===== src/rtl/varredura_teclado.sv =====
// 4x4 keypad scanner/debouncer: drives one column low, samples rows, emits one pulse per debounced press.
// Optional auto-repeat while a key is held: define KEYPAD_REPEAT_EN.
module varredura_teclado #(
    parameter int SCAN_DIV        = 4,
    parameter int DEBOUNCE_CYCLES = 8,
    parameter int REPEAT_CYCLES   = 64
) (
    input  logic       clk,
    input  logic       reset,
    input  logic [3:0] linhas,
    output logic [3:0] colunas,
    output logic       tecla_ativada,
    output logic [3:0] digito
);

    localparam int DIV_W = (SCAN_DIV > 1) ? $clog2(SCAN_DIV) : 1;
    localparam int DEB_W = (DEBOUNCE_CYCLES > 1) ? $clog2(DEBOUNCE_CYCLES) : 1;
    localparam logic [DIV_W-1:0] DIV_LAST = DIV_W'(SCAN_DIV - 1);
    localparam logic [DEB_W-1:0] DEB_LAST = DEB_W'(DEBOUNCE_CYCLES - 1);

`ifdef KEYPAD_REPEAT_EN
    localparam int REP_W = (REPEAT_CYCLES > 2) ? $clog2(REPEAT_CYCLES) : 1;
    // Fires one cycle early: the extra PRESSED cycle completes the REPEAT_CYCLES period.
    localparam logic [REP_W-1:0] REP_FIRE = REP_W'(REPEAT_CYCLES - 2);
    logic [REP_W-1:0] rep_cnt;
`endif

    typedef enum logic [1:0] {SCAN, DEBOUNCE, PRESSED, HELD} state_t;

    state_t           state;
    logic [3:0]       sync1;
    logic [3:0]       ls;
    logic [1:0]       col;
    logic [1:0]       row;
    logic [DIV_W-1:0] div_cnt;
    logic [DEB_W-1:0] deb_cnt;
    logic [DEB_W-1:0] rel_cnt;

    logic             single_low;
    logic [1:0]       low_row;
    logic [3:0]       row_pat;

    function automatic logic [3:0] col_drive(input logic [1:0] c);
        col_drive = ~(4'b0001 << c);
    endfunction

    function automatic logic [3:0] key_code(input logic [1:0] r, input logic [1:0] c);
        case ({r, c})
            4'h0: key_code = 4'd1;
            4'h1: key_code = 4'd2;
            4'h2: key_code = 4'd3;
            4'h3: key_code = 4'd10;
            4'h4: key_code = 4'd4;
            4'h5: key_code = 4'd5;
            4'h6: key_code = 4'd6;
            4'h7: key_code = 4'd11;
            4'h8: key_code = 4'd7;
            4'h9: key_code = 4'd8;
            4'hA: key_code = 4'd9;
            4'hB: key_code = 4'd12;
            4'hC: key_code = 4'd14;
            4'hD: key_code = 4'd0;
            4'hE: key_code = 4'd15;
            default: key_code = 4'd13;
        endcase
    endfunction

    // Only a single low row is a valid press; two or more low rows are ghosting.
    always_comb begin
        single_low = 1'b1;
        low_row    = 2'd0;
        case (ls)
            4'b1110: low_row = 2'd0;
            4'b1101: low_row = 2'd1;
            4'b1011: low_row = 2'd2;
            4'b0111: low_row = 2'd3;
            default: single_low = 1'b0;
        endcase
    end

    assign row_pat = ~(4'b0001 << row);

    always_ff @(posedge clk) begin
        if (reset) begin
            sync1         <= 4'b1111;
            ls            <= 4'b1111;
            state         <= SCAN;
            col           <= 2'd0;
            row           <= 2'd0;
            colunas       <= 4'b1110;
            div_cnt       <= '0;
            deb_cnt       <= '0;
            rel_cnt       <= '0;
            tecla_ativada <= 1'b0;
            digito        <= 4'd0;
`ifdef KEYPAD_REPEAT_EN
            rep_cnt       <= '0;
`endif
        end else begin
            sync1         <= linhas;
            ls            <= sync1;
            tecla_ativada <= 1'b0;
            case (state)
                SCAN: begin
                    if (div_cnt == DIV_LAST) begin
                        div_cnt <= '0;
                        if (single_low) begin
                            row     <= low_row;
                            deb_cnt <= '0;
                            state   <= DEBOUNCE;
                        end else begin
                            col     <= col + 2'd1;
                            colunas <= col_drive(col + 2'd1);
                        end
                    end else begin
                        div_cnt <= div_cnt + 1'b1;
                    end
                end
                DEBOUNCE: begin
                    if (ls != row_pat) begin
                        state   <= SCAN;
                        div_cnt <= '0;
                        col     <= col + 2'd1;
                        colunas <= col_drive(col + 2'd1);
                    end else if (deb_cnt == DEB_LAST) begin
                        state         <= PRESSED;
                        tecla_ativada <= 1'b1;
                        digito        <= key_code(row, col);
                    end else begin
                        deb_cnt <= deb_cnt + 1'b1;
                    end
                end
                PRESSED: begin
                    state   <= HELD;
                    rel_cnt <= '0;
`ifdef KEYPAD_REPEAT_EN
                    rep_cnt <= '0;
`endif
                end
                HELD: begin
                    if (!ls[row]) begin
                        rel_cnt <= '0;
`ifdef KEYPAD_REPEAT_EN
                        if (rep_cnt == REP_FIRE) begin
                            state         <= PRESSED;
                            tecla_ativada <= 1'b1;
                        end else begin
                            rep_cnt <= rep_cnt + 1'b1;
                        end
`endif
                    end else begin
`ifdef KEYPAD_REPEAT_EN
                        rep_cnt <= '0;
`endif
                        if (rel_cnt == DEB_LAST) begin
                            state   <= SCAN;
                            div_cnt <= '0;
                            col     <= col + 2'd1;
                            colunas <= col_drive(col + 2'd1);
                        end else begin
                            rel_cnt <= rel_cnt + 1'b1;
                        end
                    end
                end
                default: state <= SCAN;
            endcase
        end
    end

    assert property (@(posedge clk) disable iff (reset) tecla_ativada |=> !tecla_ativada);
    assert property (@(posedge clk) disable iff (reset) $countones(~colunas) == 1);

endmodule

===== config.mk =====
export PLATFORM = asap7
export DESIGN_NAME = varredura_teclado
export DESIGN_NICKNAME = d
export VERILOG_FILES = /design/src/rtl/varredura_teclado.sv
export SDC_FILE = /design/constraint.sdc
export NUM_CORES = 1
export LEC_CHECK = 0
export BUFFER_PORTS_ARGS = -buffer_cell BUFx2_ASAP7_75t_R
export CORE_MARGIN = 1.2
export CORE_UTILIZATION = 50
export CORNER = BC
export DETAILED_ROUTE_END_ITERATION = 12
export GPL_TIMING_DRIVEN = 0
export PLACE_DENSITY = 0.7
export SYNTH_ARGS = -nofsm -noshare
export SYNTH_HDL_FRONTEND = slang
export SYNTH_SLANG_ARGS = --single-unit

===== constraint.sdc =====
# times in ps, capacitances in fF
create_clock -name clk -period 260 [get_ports clk]
set_clock_uncertainty 20 [all_clocks]
set_input_delay 13 -clock clk [delete_from_list [all_inputs] [get_ports clk]]
set_output_delay 13 -clock clk [all_outputs]
set_load 2 [all_outputs]

; After elaboration in Yosys (flattened, before gate mapping)
; Memory sizes are Yosys's and may differ from the RTL's. A register that Yosys moved wholly into a read port is not among the register bits.
; Index checks and enable logic that the tools add are counted.
[op_classes]
n_addsub = 4
order_cmp = 1
n_eq_ne = 21
n_shift = 2
muxes = 35
bitwise = 4
n_reduce_logical = 13
[ops]
columns = operator, count
row1 = $mux 2, 13
row2 = $mux 4, 5
row3 = $mux 3, 6
row4 = $pmux 2 s3, 3
row5 = $ne 2x2->1 const B, 8
row6 = $eq 4x4->1 const B, 3
row7 = $pmux 3 s2, 2
row8 = $pmux 4 s3, 1
row9 = $reduce_and 5->1, 2
row10 = $not 4->4, 2
row11 = $pmux 2 s4, 1
row12 = $shl 1x2->4 const A, 2
row13 = $add 3x1->3 const B, 2
row14 = $eq 2x2->1 const B, 3
row15 = $eq 3x3->1 const B, 2
row16 = $ne 3x3->1 const B, 2
row17 = $reduce_and 3->1, 2
row18 = $reduce_and 6->1, 1
row19 = $add 2x1->2 const B, 2
row20 = $eq 4x3->1 const B, 1
row21 = $ne 4x4->1, 1
row22 = $reduce_and 4->1, 1
row23 = $reduce_bool 2->1, 2
row24 = $reduce_or 4->1, 1
row25 = other kinds (9), 12
[totals]
register_bits = 27
mem_bits_ro = 64
input_bits = 6
output_inout_bits = 9
word_cells = 91
mem_count = 1
[memory_table]
columns = memory, words, width, read_ports, rd_clocked_by_memory_dff, wr, line
row1 = (no name shown), 16, 4, 1, 1, 0, 48  ; case ({r, c})

; Logic depth before layout (Yosys ltp)
; Gate-level depths: netlist of the first run.
[logic_depth]
word_depth = 6
ltp_mapped = 8

; Least setup slack after synthesis of the first run
; No wires, ideal clock.
[synth_timing]
kind = reg-to-reg
start = register row[0]
end = register colunas[0]
setup_ps = 10.1
arrival_time_ps = 201.9
required_ps = 229.9
setup_slack_ps = 28.0
stages_incl_launch_ff = 8
path_buffers = 1
period_less_slack_ps = 232.0
cell_sequence = DFFHQNx1 -> INVx2 -> OA211x2 -> OA21x2 -> AO32x1 -> BUFx6f -> OR3x1 -> OA211x2
[synth_via]
elab_chain_len = 5
[synth_rtl]
columns = item, line
row1 = "start, declared", 34  ; logic [1:0] row;
row2 = "start signal, assigned", 108  ; row <= low_row;
row3 = $shl 1x2->4, 81  ; assign row_pat = ~(4'b0001 << row);
row4 = $not 4->4, 81
row5 = $ne 4x4->1, 120  ; if (ls != row_pat) begin
row6 = $ne 2x2->1 (no source line), n/a
row7 = $reduce_and 6->1 (no source line) *, n/a
row8 = "end signal, assigned", 113  ; colunas <= col_drive(col + 2'd1);
row9 = "end signal, assigned", 124  ; colunas <= col_drive(col + 2'd1);
row10 = "end signal, assigned", 159  ; colunas <= col_drive(col + 2'd1);
row11 = "end, declared", 11  ; output logic [3:0] colunas,
; Every way passes the cells marked *; elsewhere a longest branch is shown, timed or not. The select of a mux whose other input is x is not followed.
; A chain may end at the register's enable or synchronous reset.

; Worst setup path after layout of the first run
; Same ends and word-level chain as after synthesis.

==> reports/qor.txt, run 1 <==
Max Cap Viol -> 0
synthesis-to-finish area growth -> 18.22%
NumNets Final -> 232
sequential power share -> 51.8%
Slew Viols, Final -> 0
Place WS -> 13.76 ps
vias in the first global route -> 1619
H-tree depth -> 2
Crit path max-delay family -> compound AO/OA/AOI/OAI gates
Worst R2R Path Depth -> 7
critical path class -> flop to flop
Final Cycle Share -> 92.93%
clock share of power -> 35.2%
post-synthesis sequential area ratio -> 37.78%
Die Height -> 9.317 um
critical path's most frequent cell -> OA211x2
CP Capture Point -> colunas[0]$_SDFFE_PP0P_
Worst Setup SP -> row[0]$_SDFFE_PP0P_
crit end category -> flop
CTS tree -> done
Distinct cells, synth -> 33
M3 Routed Length -> 203 um
r2r startpoint -> row[0]$_SDFFE_PP0P_
fraction of layout instances using a drive strength above 1 -> 40.09%
port buffer count -> 14
Clock Latency Late Sink -> 38 ps
initial DRC count -> 54
sw frac -> 25.56%
CTS Sinks -> 31
final setup fails -> 0
Lkg Pwr -> 19.06 nW
Slowest-stage cell, CP -> DFFHQNx1
drt total wl -> 403 um
r2r setup slk -> 18 ps
GP Congestion -> 0.5043
mean area per synthesized cell -> 0.1259 um^2
RSZ-0062 raised after global routing -> false
CP Buf/Inv Count -> 2
Post-CTS Setup Inserts -> 0
Psw -> 0.09360 mW
Worst Max-Slew Pin Slew -> 47.02 ps
Mapped Cells -> 190
Worst Path Arrival -> 260 ps
Pwr Density -> 12950 mW/mm^2
core box area -> 46.29 um^2
Min Clock Period, post-route -> 241.6 ps
clock tree root driver cell -> BUFx2
RR Endpoint -> colunas[0]$_SDFFE_PP0P_
drt via density -> 6.256
Hold Crit Class -> input port to flop
VDD IR max -> 2.555 mV
synth warn -> 1
Fin. Hold Viols -> 0
Post-DRT Antenna Nets -> 0
cell area after synthesis -> 23.93 um^2
fmax -> 4139 MHz
Crit path depth -> 7
row cnt -> 25
status -> finished, final reports clean
WL per Instance -> 1.455 um
CP max FO -> 10
Combinational Power Share -> 13.0%
first-pass GRT wire length -> 673 um
WHS -> 2.699 ps
Yosys reg bits -> 31
1st-pass router iterations -> 3
Top Layer Used -> M5
Max stage delay on crit path -> 58 ps
Final HPWL DP -> 297.7 um
CTS resizes -> 0
worst endpoint required time -> 278 ps
critical path startpoint category -> flop
Int Power -> 0.2725 mW
fraction of registers with async set/reset -> 0%
Die Footprint -> 86.81 um^2
Syn Nets -> 196
DR WL M4 -> 28 um
Num CTS Buffers -> 5
ys flop type -> DFFHQNx1
Worst slew margin -> 85.31%
Critical Path, Cell by Cell -> INVx2, OA211x2, OA21x2, AO32x1, BUFx6f, OR3x1, OA211x2
vias -> 1733
Post-DP Area -> 26.40 um^2
Longest Clk Path Bufs -> 2
largest net degree at the start of global routing -> 11
remaining global-route overflow -> 0
post-route cell area -> 28.29 um^2
DRC -> 0
ant diodes -> 0
final worst slack -> 18.38 ps
Clock transition at path regs -> 23 ps
die span in x -> 9.317 um
setup_tns -> 0 ps
boundary pin count -> 15
Routed M2 length -> 161 um
Tot GR Track Use -> 6.028%
Initial Utilization -> 51.69%
## layer usage
layer	global-route usage, %	vias to the layer above
M1	-	726
M2	12.01	934
M3	13.05	61
M4	2.191	12
M5	1.892	0
M6	0	0
M7	0	-
## cells in the final DEF (no fill, tap or decap)
cell,count
BUFx2,40
OAI21x1,6
BUFx6f,2
OA22x2,1
BUFx12,1
AO211x2,1
XNOR2x2,2
NOR3x1,1
AO22x1,1
AO221x1,1
AO32x1,4
DFFHQNx1,31
AOI221x1,1
AOI211x1,1
AND3x1,7
AOI21x1,5
OR5x1,1
OR2x4,1
OR2x2,8
NOR2x1,9
OR4x1,4
OR3x1,12
OA211x2,12
AO21x1,12
INVx3,2
BUFx3,2
OA21x2,7
INVx2,1
BUFx4f,1
INVx1,20
AND2x2,7
NAND2x1,18
OR3x2,2
XOR2x2,1
AND4x1,2
## repair_timing
action                     4_1_cts  5_1_grt
setup endpoints to repair        0        0
hold endpoints to repair        12        0
hold buffers                    15        0
## how the worst min path moves through the flow
stage,from,cells past startpoint,slack (ps),endpoint
2_1_floorplan,linhas[0],1,-2,sync1[0]$_SDFF_PP1_
3_3_place_gp,linhas[0],2,9,sync1[0]$_SDFF_PP1_
3_5_place_dp,linhas[3],2,9,sync1[3]$_SDFF_PP1_
4_1_cts,linhas[3],5,2,sync1[3]$_SDFF_PP1_
5_1_grt,linhas[3],5,2,sync1[3]$_SDFF_PP1_
6_report,linhas[3],5,3,sync1[3]$_SDFF_PP1_
## through the flow
stage / utilization [%] / power, mW / cells
floorplan: - / 0.2327 / 190
CTS: 61.10 / 0.3665 / 277
global placement: 57.04 / 0.2392 / 254
global route: 61.10 / 0.3739 / 277
detailed placement: 57.04 / 0.2397 / 254
finish: 61.10 / 0.3662 / 277
## state kept, by name, summed over array words and instances, names as in the netlist
register	flops
ls	4
col	2
digito	4
state	2
tecla_ativada	1
colunas	4
row	2
sync1	4
rel_cnt	3
deb_cnt	3
div_cnt	2
## tightest hold or removal path: cells and delay by family
kind	cells	cell delay, ps
buffers and inverters	4	46
AND/OR/NAND/NOR	1	15
## layout make-up
cell class / instances / area (um^2)
clock buffers: 7 / 0.7144
inverters: 22 / 1.006
clock inverters: 1 / 0.07290
multi-input cells: 127 / 12.98
flip-flops and latches: 31 / 9.040
repair buffers: 29 / 2.114
plain buffers: 10 / 0.9040
fillers: 233 / 18.01
well taps: 50 / 1.458
## Yosys cell counts, types with 2 or more instances
| cell type | n | area share [%] |
|---|---|---|
| AND2x2 | 7 | 2.6 |
| AND3x1 | 7 | 2.6 |
| AND4x1 | 2 | 0.85 |
| AO21x1 | 12 | 4.4 |
| AO32x1 | 4 | 2.0 |
| AOI21x1 | 5 | 2.4 |
| BUFx2 | 6 | 1.8 |
| BUFx3 | 2 | 0.73 |
| BUFx6f | 2 | 1.2 |
| DFFHQNx1 | 31 | 38 |
| INVx1 | 20 | 3.7 |
| NAND2x1 | 18 | 6.6 |
| NOR2x1 | 9 | 3.3 |
| OA211x2 | 12 | 5.9 |
| OA21x2 | 7 | 3.0 |
| OAI21x1 | 6 | 2.9 |
| OR2x2 | 8 | 2.9 |
| OR3x1 | 12 | 4.4 |
| OR3x2 | 2 | 0.85 |
| OR4x1 | 4 | 1.7 |
| XNOR2x2 | 2 | 1.3 |
## power by group through the flow
stage | logic [mW] | registers (mW) | clock network (mW)
global placement | 0.0421 | 0.197 | 0
floorplan | 0.0361 | 0.197 | 0
detailed placement | 0.0426 | 0.197 | 0
finish | 0.0476 | 0.190 | 0.129
global route | 0.0499 | 0.190 | 0.134
CTS | 0.0476 | 0.190 | 0.129
## cells by family after synthesis
| group | Yosys count | synth area share [%] |
|---|---|---|
| buf+inv | 32 | 7.983 |
| xor+xnor | 3 | 2.011 |
| compound gates | 52 | 24.86 |
| simple gates | 72 | 27.36 |
| flops | 31 | 37.78 |
No activity file was read; power rests on OpenSTA's default activity.
==> run 2: changes to the inputs <==
CELL_PAD_IN_SITES_DETAIL_PLACEMENT = 0   (was not set)
CELL_PAD_IN_SITES_GLOBAL_PLACEMENT = 1   (was not set)
PLACE_DENSITY = not set   (was 0.7)
PLACE_DENSITY_LB_ADDON = 0.1   (was not set)
clock period = 285 ps   (was 260 ps; I/O delays follow)
==> run 2 against run 1 <==
Final area decreased by 0.26%. Cell count decreased by 0.36%. Sequential share of layout area increased by 0.083 points. Total power decreased by 8.9%. Critical path type unchanged. Critical endpoint unchanged. Largest cell class unchanged. Largest power group unchanged.
==> reports/qor.txt, run 2 (synthesized netlist as in run 1, its figures left out) <==
Max Cap Viol -> 0 (unchanged)
fraction of layout instances using a drive strength above 1 -> 39.82% (was 40.09%)
Clock transition at path regs -> 23 ps (about the same)
DRC -> 0 (unchanged)
Pwr Density -> 11820 mW/mm^2 (was 12950 mW/mm^2)
vias in the first global route -> 1626 (was 1619)
setup_tns -> 0 ps (unchanged)
Final Cycle Share -> 84.72% (was 92.93%)
GP Congestion -> 0.5035 (was 0.5043)
boundary pin count -> 15 (unchanged)
Initial Utilization -> 51.69% (unchanged)
Worst Max-Slew Pin Slew -> 47.79 ps (was 47.02 ps)
first-pass GRT wire length -> 693 um (was 673 um)
CTS resizes -> 0 (unchanged)
core box area -> 46.29 um^2 (unchanged)
largest net degree at the start of global routing -> 11 (unchanged)
r2r startpoint -> row[0]$_SDFFE_PP0P_ (unchanged)
RR Endpoint -> colunas[0]$_SDFFE_PP0P_ (unchanged)
RSZ-0062 raised after global routing -> false (unchanged)
worst endpoint required time -> 304 ps (was 278 ps)
final setup fails -> 0 (unchanged)
Slew Viols, Final -> 0 (unchanged)
critical path startpoint category -> flop (unchanged)
vias -> 1757 (was 1733)
critical path class -> flop to flop (unchanged)
Die Footprint -> 86.81 um^2 (unchanged)
drt via density -> 6.366 (was 6.256)
worst hold start -> reset (was linhas[3])
CP Capture Point -> colunas[0]$_SDFFE_PP0P_ (unchanged)
port buffer count -> 14 (unchanged)
Longest Clk Path Bufs -> 2 (unchanged)
CP max FO -> 10 (unchanged)
NumNets Final -> 231 (was 232)
multi-input logic area -> 12.98 um^2 (unchanged)
remaining global-route overflow -> 0 (unchanged)
WL per Instance -> 1.493 um (was 1.455 um)
commonest cells after routing, fill and taps aside -> BUFx2, DFFHQNx1, INVx1 (unchanged)
sequential cell area -> 9.040 um^2 (unchanged)
Clock Latency Late Sink -> 37 ps (was 38 ps)
CTS tree -> done (unchanged)
ant diodes -> 0 (unchanged)
die span in x -> 9.317 um (unchanged)
VDD IR max -> 3.036 mV (was 2.555 mV)
synthesis-to-finish area growth -> 17.91% (was 18.22%)
Worst R2R Path Depth -> 7 (unchanged)
1st-pass router iterations -> 2 (was 3)
initial DRC count -> 21 (was 54)
crit end category -> flop (unchanged)
M3 Routed Length -> 206 um (was 203 um)
drt total wl -> 412 um (was 403 um)
status -> finished, final reports clean (unchanged)
Worst slew margin -> 85.06% (was 85.31%)
Tot GR Track Use -> 6.090% (was 6.028%)
Lkg Pwr -> 19.02 nW (was 19.06 nW)
Num CTS Buffers -> 5 (unchanged)
Post-DRT Antenna Nets -> 0 (unchanged)
Hold Crit Class -> input port to flop (unchanged)
DR WL M4 -> 32 um (was 28 um)
Worst Path Arrival -> 261 ps (was 260 ps)
commonest non-fill, non-tap cell in the layout -> BUFx2 (unchanged)
Worst Setup SP -> row[0]$_SDFFE_PP0P_ (unchanged)
row cnt -> 25 (unchanged)
clock tree root driver cell -> BUFx2 (unchanged)
H-tree depth -> 2 (unchanged)
Die Height -> 9.317 um (unchanged)
CTS Sinks -> 31 (unchanged)
Total Power -> 0.3335 mW (was 0.3662 mW)
fmax -> 4141 MHz (was 4139 MHz)
Final HPWL DP -> 306 um (was 297.7 um)
Fin. Hold Viols -> 0 (unchanged)
Fillers -> 238 (was 233)
Routed M2 length -> 163 um (was 161 um)
Min Clock Period, post-route -> 241.5 ps (was 241.6 ps)
r2r setup slk -> 44 ps (was 18 ps)
## run 2: layout make-up
cell class                      count  area share (%)
Clock inverter                      1          0.2584
Timing Repair Buffer               28           7.235
Sequential cell                    31           32.04
Buffer                             10           3.204
Tap cell                           50           5.168
Multi-Input combinational cell    127           45.99
Inverter                           22           3.566
Clock buffer                        7           2.532
## run 2: worst max-delay path, stage by stage (launching register included)
cell	delay, ps
DFFHQNx1	58
INVx2	18
OA211x2	33
OA21x2	21
AO32x1	27
BUFx6f	18
OR3x1	21
OA211x2	25
## run 2: worst min path at each step
stage | to | slack (ps) | cells after the start
2_1_floorplan | sync1[0]$_SDFF_PP1_ | -1 | 1
3_3_place_gp | sync1[3]$_SDFF_PP1_ | 10 | 2
3_5_place_dp | sync1[0]$_SDFF_PP1_ | 10 | 2
4_1_cts | digito[2]$_SDFFE_PP0P_ | 0.2 | 4
5_1_grt | digito[2]$_SDFFE_PP0P_ | 0.9 | 4
6_report | digito[2]$_SDFFE_PP0P_ | 0.4 | 4
## run 2: where the power goes
part | total, mW | internal, mW | switching (mW)
registers | 0.173 | 0.169 | 0.00474
logic | 0.0433 | 0.0224 | 0.0208
clock network | 0.117 | 0.0575 | 0.0596
## run 2: metal layers
| metal | GRT usage [%] | vias to the layer above | share of wire, % |
|---|---|---|---|
| M1 | - | 724 | - |
| M2 | 13.03 | 932 | 40 |
| M3 | 12.37 | 91 | 50 |
| M4 | 2.378 | 10 | 7.8 |
| M5 | 1.795 | 0 | 1.9 |
| M6 | 0 | 0 | 0 |
| M7 | 0 | - | 0 |
## run 2: repair_timing
action	in CTS	in global routing
hold buffers	14	0
setup buffers	0	0
endpoints found under the hold margin	12	0
## run 2: through the flow
step | area (um^2) | hold slack, ps | instances | util, % | worst slack [ps]
final | 28.21 | 0.3908 | 276 | 60.94 | 43.54
after global routing | 28.21 | 0.8618 | 276 | 60.94 | 40.24
after CTS | 28.21 | 0.2182 | 276 | 60.94 | 45.10
after detailed placement | 26.40 | 10.38 | 254 | 57.04 | 39.15
after global placement | 26.40 | 10.24 | 254 | 57.04 | 40.60
after floorplan | 23.93 | -1.200 | 190 | - | 52.97
==> run 3: changes to the inputs <==
CORE_UTILIZATION = 42   (was 50)
clock period = 200 ps   (was 285 ps; I/O delays follow)
==> run 3 against run 2 <==
The flow now finishes with violations (setup timing). Final area up 9.3%. Sequential share of layout area down 2.5 points. Core utilization down 4.2 points. Clock-buffer cell count unchanged. First-iteration DRC count up 19%. Critical path type unchanged. Cell count up 10%. Highest routed layer unchanged. Worst hold slack better by 6.2 ps. Largest cell class unchanged. Flip-flop and latch count unchanged. Die area up 14%.
==> reports/qor.txt, run 3 (synthesized netlist as in run 1, its figures left out) <==
sw frac -> 25.59% (was 25.52%)
clock tree root driver cell -> BUFx2 (unchanged)
vias -> 1864 (was 1757)
critical path's most frequent cell -> OA211x2 (unchanged)
Worst slew margin -> 84.45% (was 85.06%)
Worst Max-Slew Pin Slew -> 49.76 ps (was 47.79 ps)
Post-DRT Antenna Nets -> 0 (unchanged)
DRC -> 0 (unchanged)
core box area -> 54.33 um^2 (was 46.29 um^2)
Slew Viols, Final -> 0 (unchanged)
row cnt -> 27 (was 25)
ant diodes -> 0 (unchanged)
Fillers -> 283 (was 238)
largest net degree at the start of global routing -> 11 (unchanged)
RSZ-0062 raised after global routing -> true (was false)
setup_tns -> -225.3 ps (was 0 ps)
Hold Crit Class -> input port to flop (unchanged)
Crit path max-delay family -> compound AO/OA/AOI/OAI gates (unchanged)
Final Cycle Share -> 111.3% (was 84.72%)
Combinational Power Share -> 14.4% (was 13.0%)
Pwr Density -> 15700 mW/mm^2 (was 11820 mW/mm^2)
Slowest-stage cell, CP -> DFFHQNx2 (was DFFHQNx1)
Min Clock Period, post-route -> 222.5 ps (was 241.5 ps)
CTS Sinks -> 31 (unchanged)
commonest non-fill, non-tap cell in the layout -> BUFx2 (unchanged)
drt via density -> 6.132 (was 6.366)
Worst Hold Depth -> 5 (was 4)
GP Congestion -> 0.5250 (was 0.5035)
Worst R2R Path Depth -> 6 (was 7)
Clock transition at path regs -> 25 ps (was 23 ps)
final worst slack -> -22.54 ps (was 43.54 ps)
first-pass GRT wire length -> 726 um (was 693 um)
sequential power share -> 51.0% (was 51.9%)
Final HPWL DP -> 310.8 um (was 306 um)
dpl cells -> 258 (was 254)
status -> finished with violations (was finished, final reports clean)
clock share of power -> 34.5% (was 35.1%)
WL per Instance -> 1.513 um (was 1.493 um)
die span in x -> 9.947 um (was 9.317 um)
worst endpoint required time -> 217 ps (was 304 ps)
Initial Utilization -> 44.04% (was 51.69%)
Max stage delay on crit path -> 55 ps (was 58 ps)
Place WS -> -39.19 ps (was 39.15 ps)
final std cells w/o fill -> 304 (was 276)
violated checks -> setup timing
Psw -> 0.1239 mW (was 0.08513 mW)
Int Power -> 0.3602 mW (was 0.2484 mW)
initial DRC count -> 25 (was 21)
Crit path depth -> 6 (was 7)
synthesis-to-finish area growth -> 28.88% (was 17.91%)
Tot GR Track Use -> 5.746% (was 6.090%)
H-tree depth -> 2 (unchanged)
CTS tree -> done (unchanged)
port buffer count -> 14 (unchanged)
vias in the first global route -> 1706 (was 1626)
boundary pin count -> 15 (unchanged)
Longest Clk Path Bufs -> 2 (unchanged)
fmax -> 4494 MHz (was 4141 MHz)
CP max FO -> 7 (was 10)
drt total wl -> 460 um (was 412 um)
Critical Path, Cell by Cell -> OR4x1, OA211x2, AO32x1, BUFx6f, OR3x1, OA211x2 (was INVx2, OA211x2, OA21x2, AO32x1, BUFx6f, OR3x1, OA211x2)
Max Cap Viol -> 0 (unchanged)
crit end category -> flop (unchanged)
Die Height -> 9.947 um (was 9.317 um)
NumNets Final -> 255 (was 231)
Num CTS Buffers -> 5 (unchanged)
1st-pass router iterations -> 3 (was 2)
Clock Latency Late Sink -> 37 ps (about the same)
Lkg Pwr -> 22.26 nW (was 19.02 nW)
Fin. Hold Viols -> 0 (unchanged)
remaining global-route overflow -> 0 (unchanged)
CP Buf/Inv Count -> 1 (was 2)
commonest cells after routing, fill and taps aside -> BUFx2, DFFHQNx1, INVx1, NAND2x1, BUFx3 (was BUFx2, DFFHQNx1, INVx1)
fraction of layout instances using a drive strength above 1 -> 49.60% (was 39.82%)
critical path class -> flop to flop (unchanged)
final setup fails -> 19 (was 0)
Die Footprint -> 98.94 um^2 (was 86.81 um^2)
critical path startpoint category -> flop (unchanged)
VDD IR max -> 3.907 mV (was 3.036 mV)
Worst Path Arrival -> 240 ps (was 261 ps)
-- run 3: changes by cell type in the layout (fill, tap and decap cells not counted), moves of 2 or more --
cell and change:
BUFx2 +6, DFFHQNx2 +4, BUFx6f +2, INVx1 -2, AO21x1 -3, DFFHQNx1 -4
BUFx3 +14, AO21x2 +3
-- run 3: what timing repair did --
| item | in CTS | in global routing |
|---|---|---|
| setup buffers | 11 | 5 |
| setup endpoints to repair | 16 | 18 |
| hold buffers | 20 | 0 |
| endpoints found under the hold margin | 15 | 0 |
| pin swaps | 10 | 7 |
| cloned | 1 | 1 |
| gates resized for setup | 3 | 5 |
-- run 3: power by group through the flow --
stage,Clock [mW],Sequential [mW],Combinational [mW]
6_report,0.167,0.247,0.0699
3_5_place_dp,0,0.257,0.0555
3_3_place_gp,0,0.256,0.0548
5_1_grt,0.177,0.248,0.0732
2_1_floorplan,0,0.256,0.0470
4_1_cts,0.169,0.247,0.0672
-- run 3: worst register-to-register path, delay by kind of cell (launching register included) --
family	cells	stage delay [ps]
compound gates	3	84
flops	1	55
simple gates	2	48
buf+inv	1	17
-- run 3: worst paths after layout --
check	slack [ps]	start	to
setup / recovery	-23	ls[2]$_SDFF_PP1_	colunas[0]$_SDFFE_PP0P_
hold / removal	7	reset	digito[2]$_SDFFE_PP0P_
setup reg to reg	-23	ls[2]$_SDFF_PP1_	colunas[0]$_SDFFE_PP0P_
hold reg to reg	12	sync1[1]$_SDFF_PP1_	ls[1]$_SDFF_PP1_
-- run 3: stage by stage --
step | total power, mW | utilization [%] | area [um^2] | hold slack, ps
after floorplan | 0.3028 | - | 24.01 | -5.450
after global placement | 0.3113 | 48.98 | 26.61 | 5.991
after detailed placement | 0.3121 | 48.98 | 26.61 | 6.101
after CTS | 0.4832 | 55.29 | 30.03 | 6.228
after global routing | 0.4984 | 56.76 | 30.84 | 6.431
final | 0.4842 | 56.76 | 30.84 | 6.616
-- run 3: final cells by class --
| class | count | area, um^2 | share of cell area (%) |
|---|---|---|---|
| Sequential cell | 31 | 9.098 | 29.50 |
| Timing Repair Buffer | 51 | 4.024 | 13.05 |
| Clock inverter | 1 | 0.07290 | 0.2364 |
| Buffer | 10 | 0.9914 | 3.215 |
| Multi-Input combinational cell | 128 | 13.31 | 43.17 |
| Tap cell | 54 | 1.575 | 5.106 |
| Inverter | 22 | 1.050 | 3.404 |
| Clock buffer | 7 | 0.7144 | 2.317 |
-- run 3: layer usage --
| layer | GRT usage (%) | wire (um) |
|---|---|---|
| M7 | 0 | 0 |
| M6 | 0 | 0 |
| M5 | 1.452 | 6 |
| M4 | 2.138 | 31 |
| M3 | 12.04 | 236 |
| M2 | 12.13 | 185 |
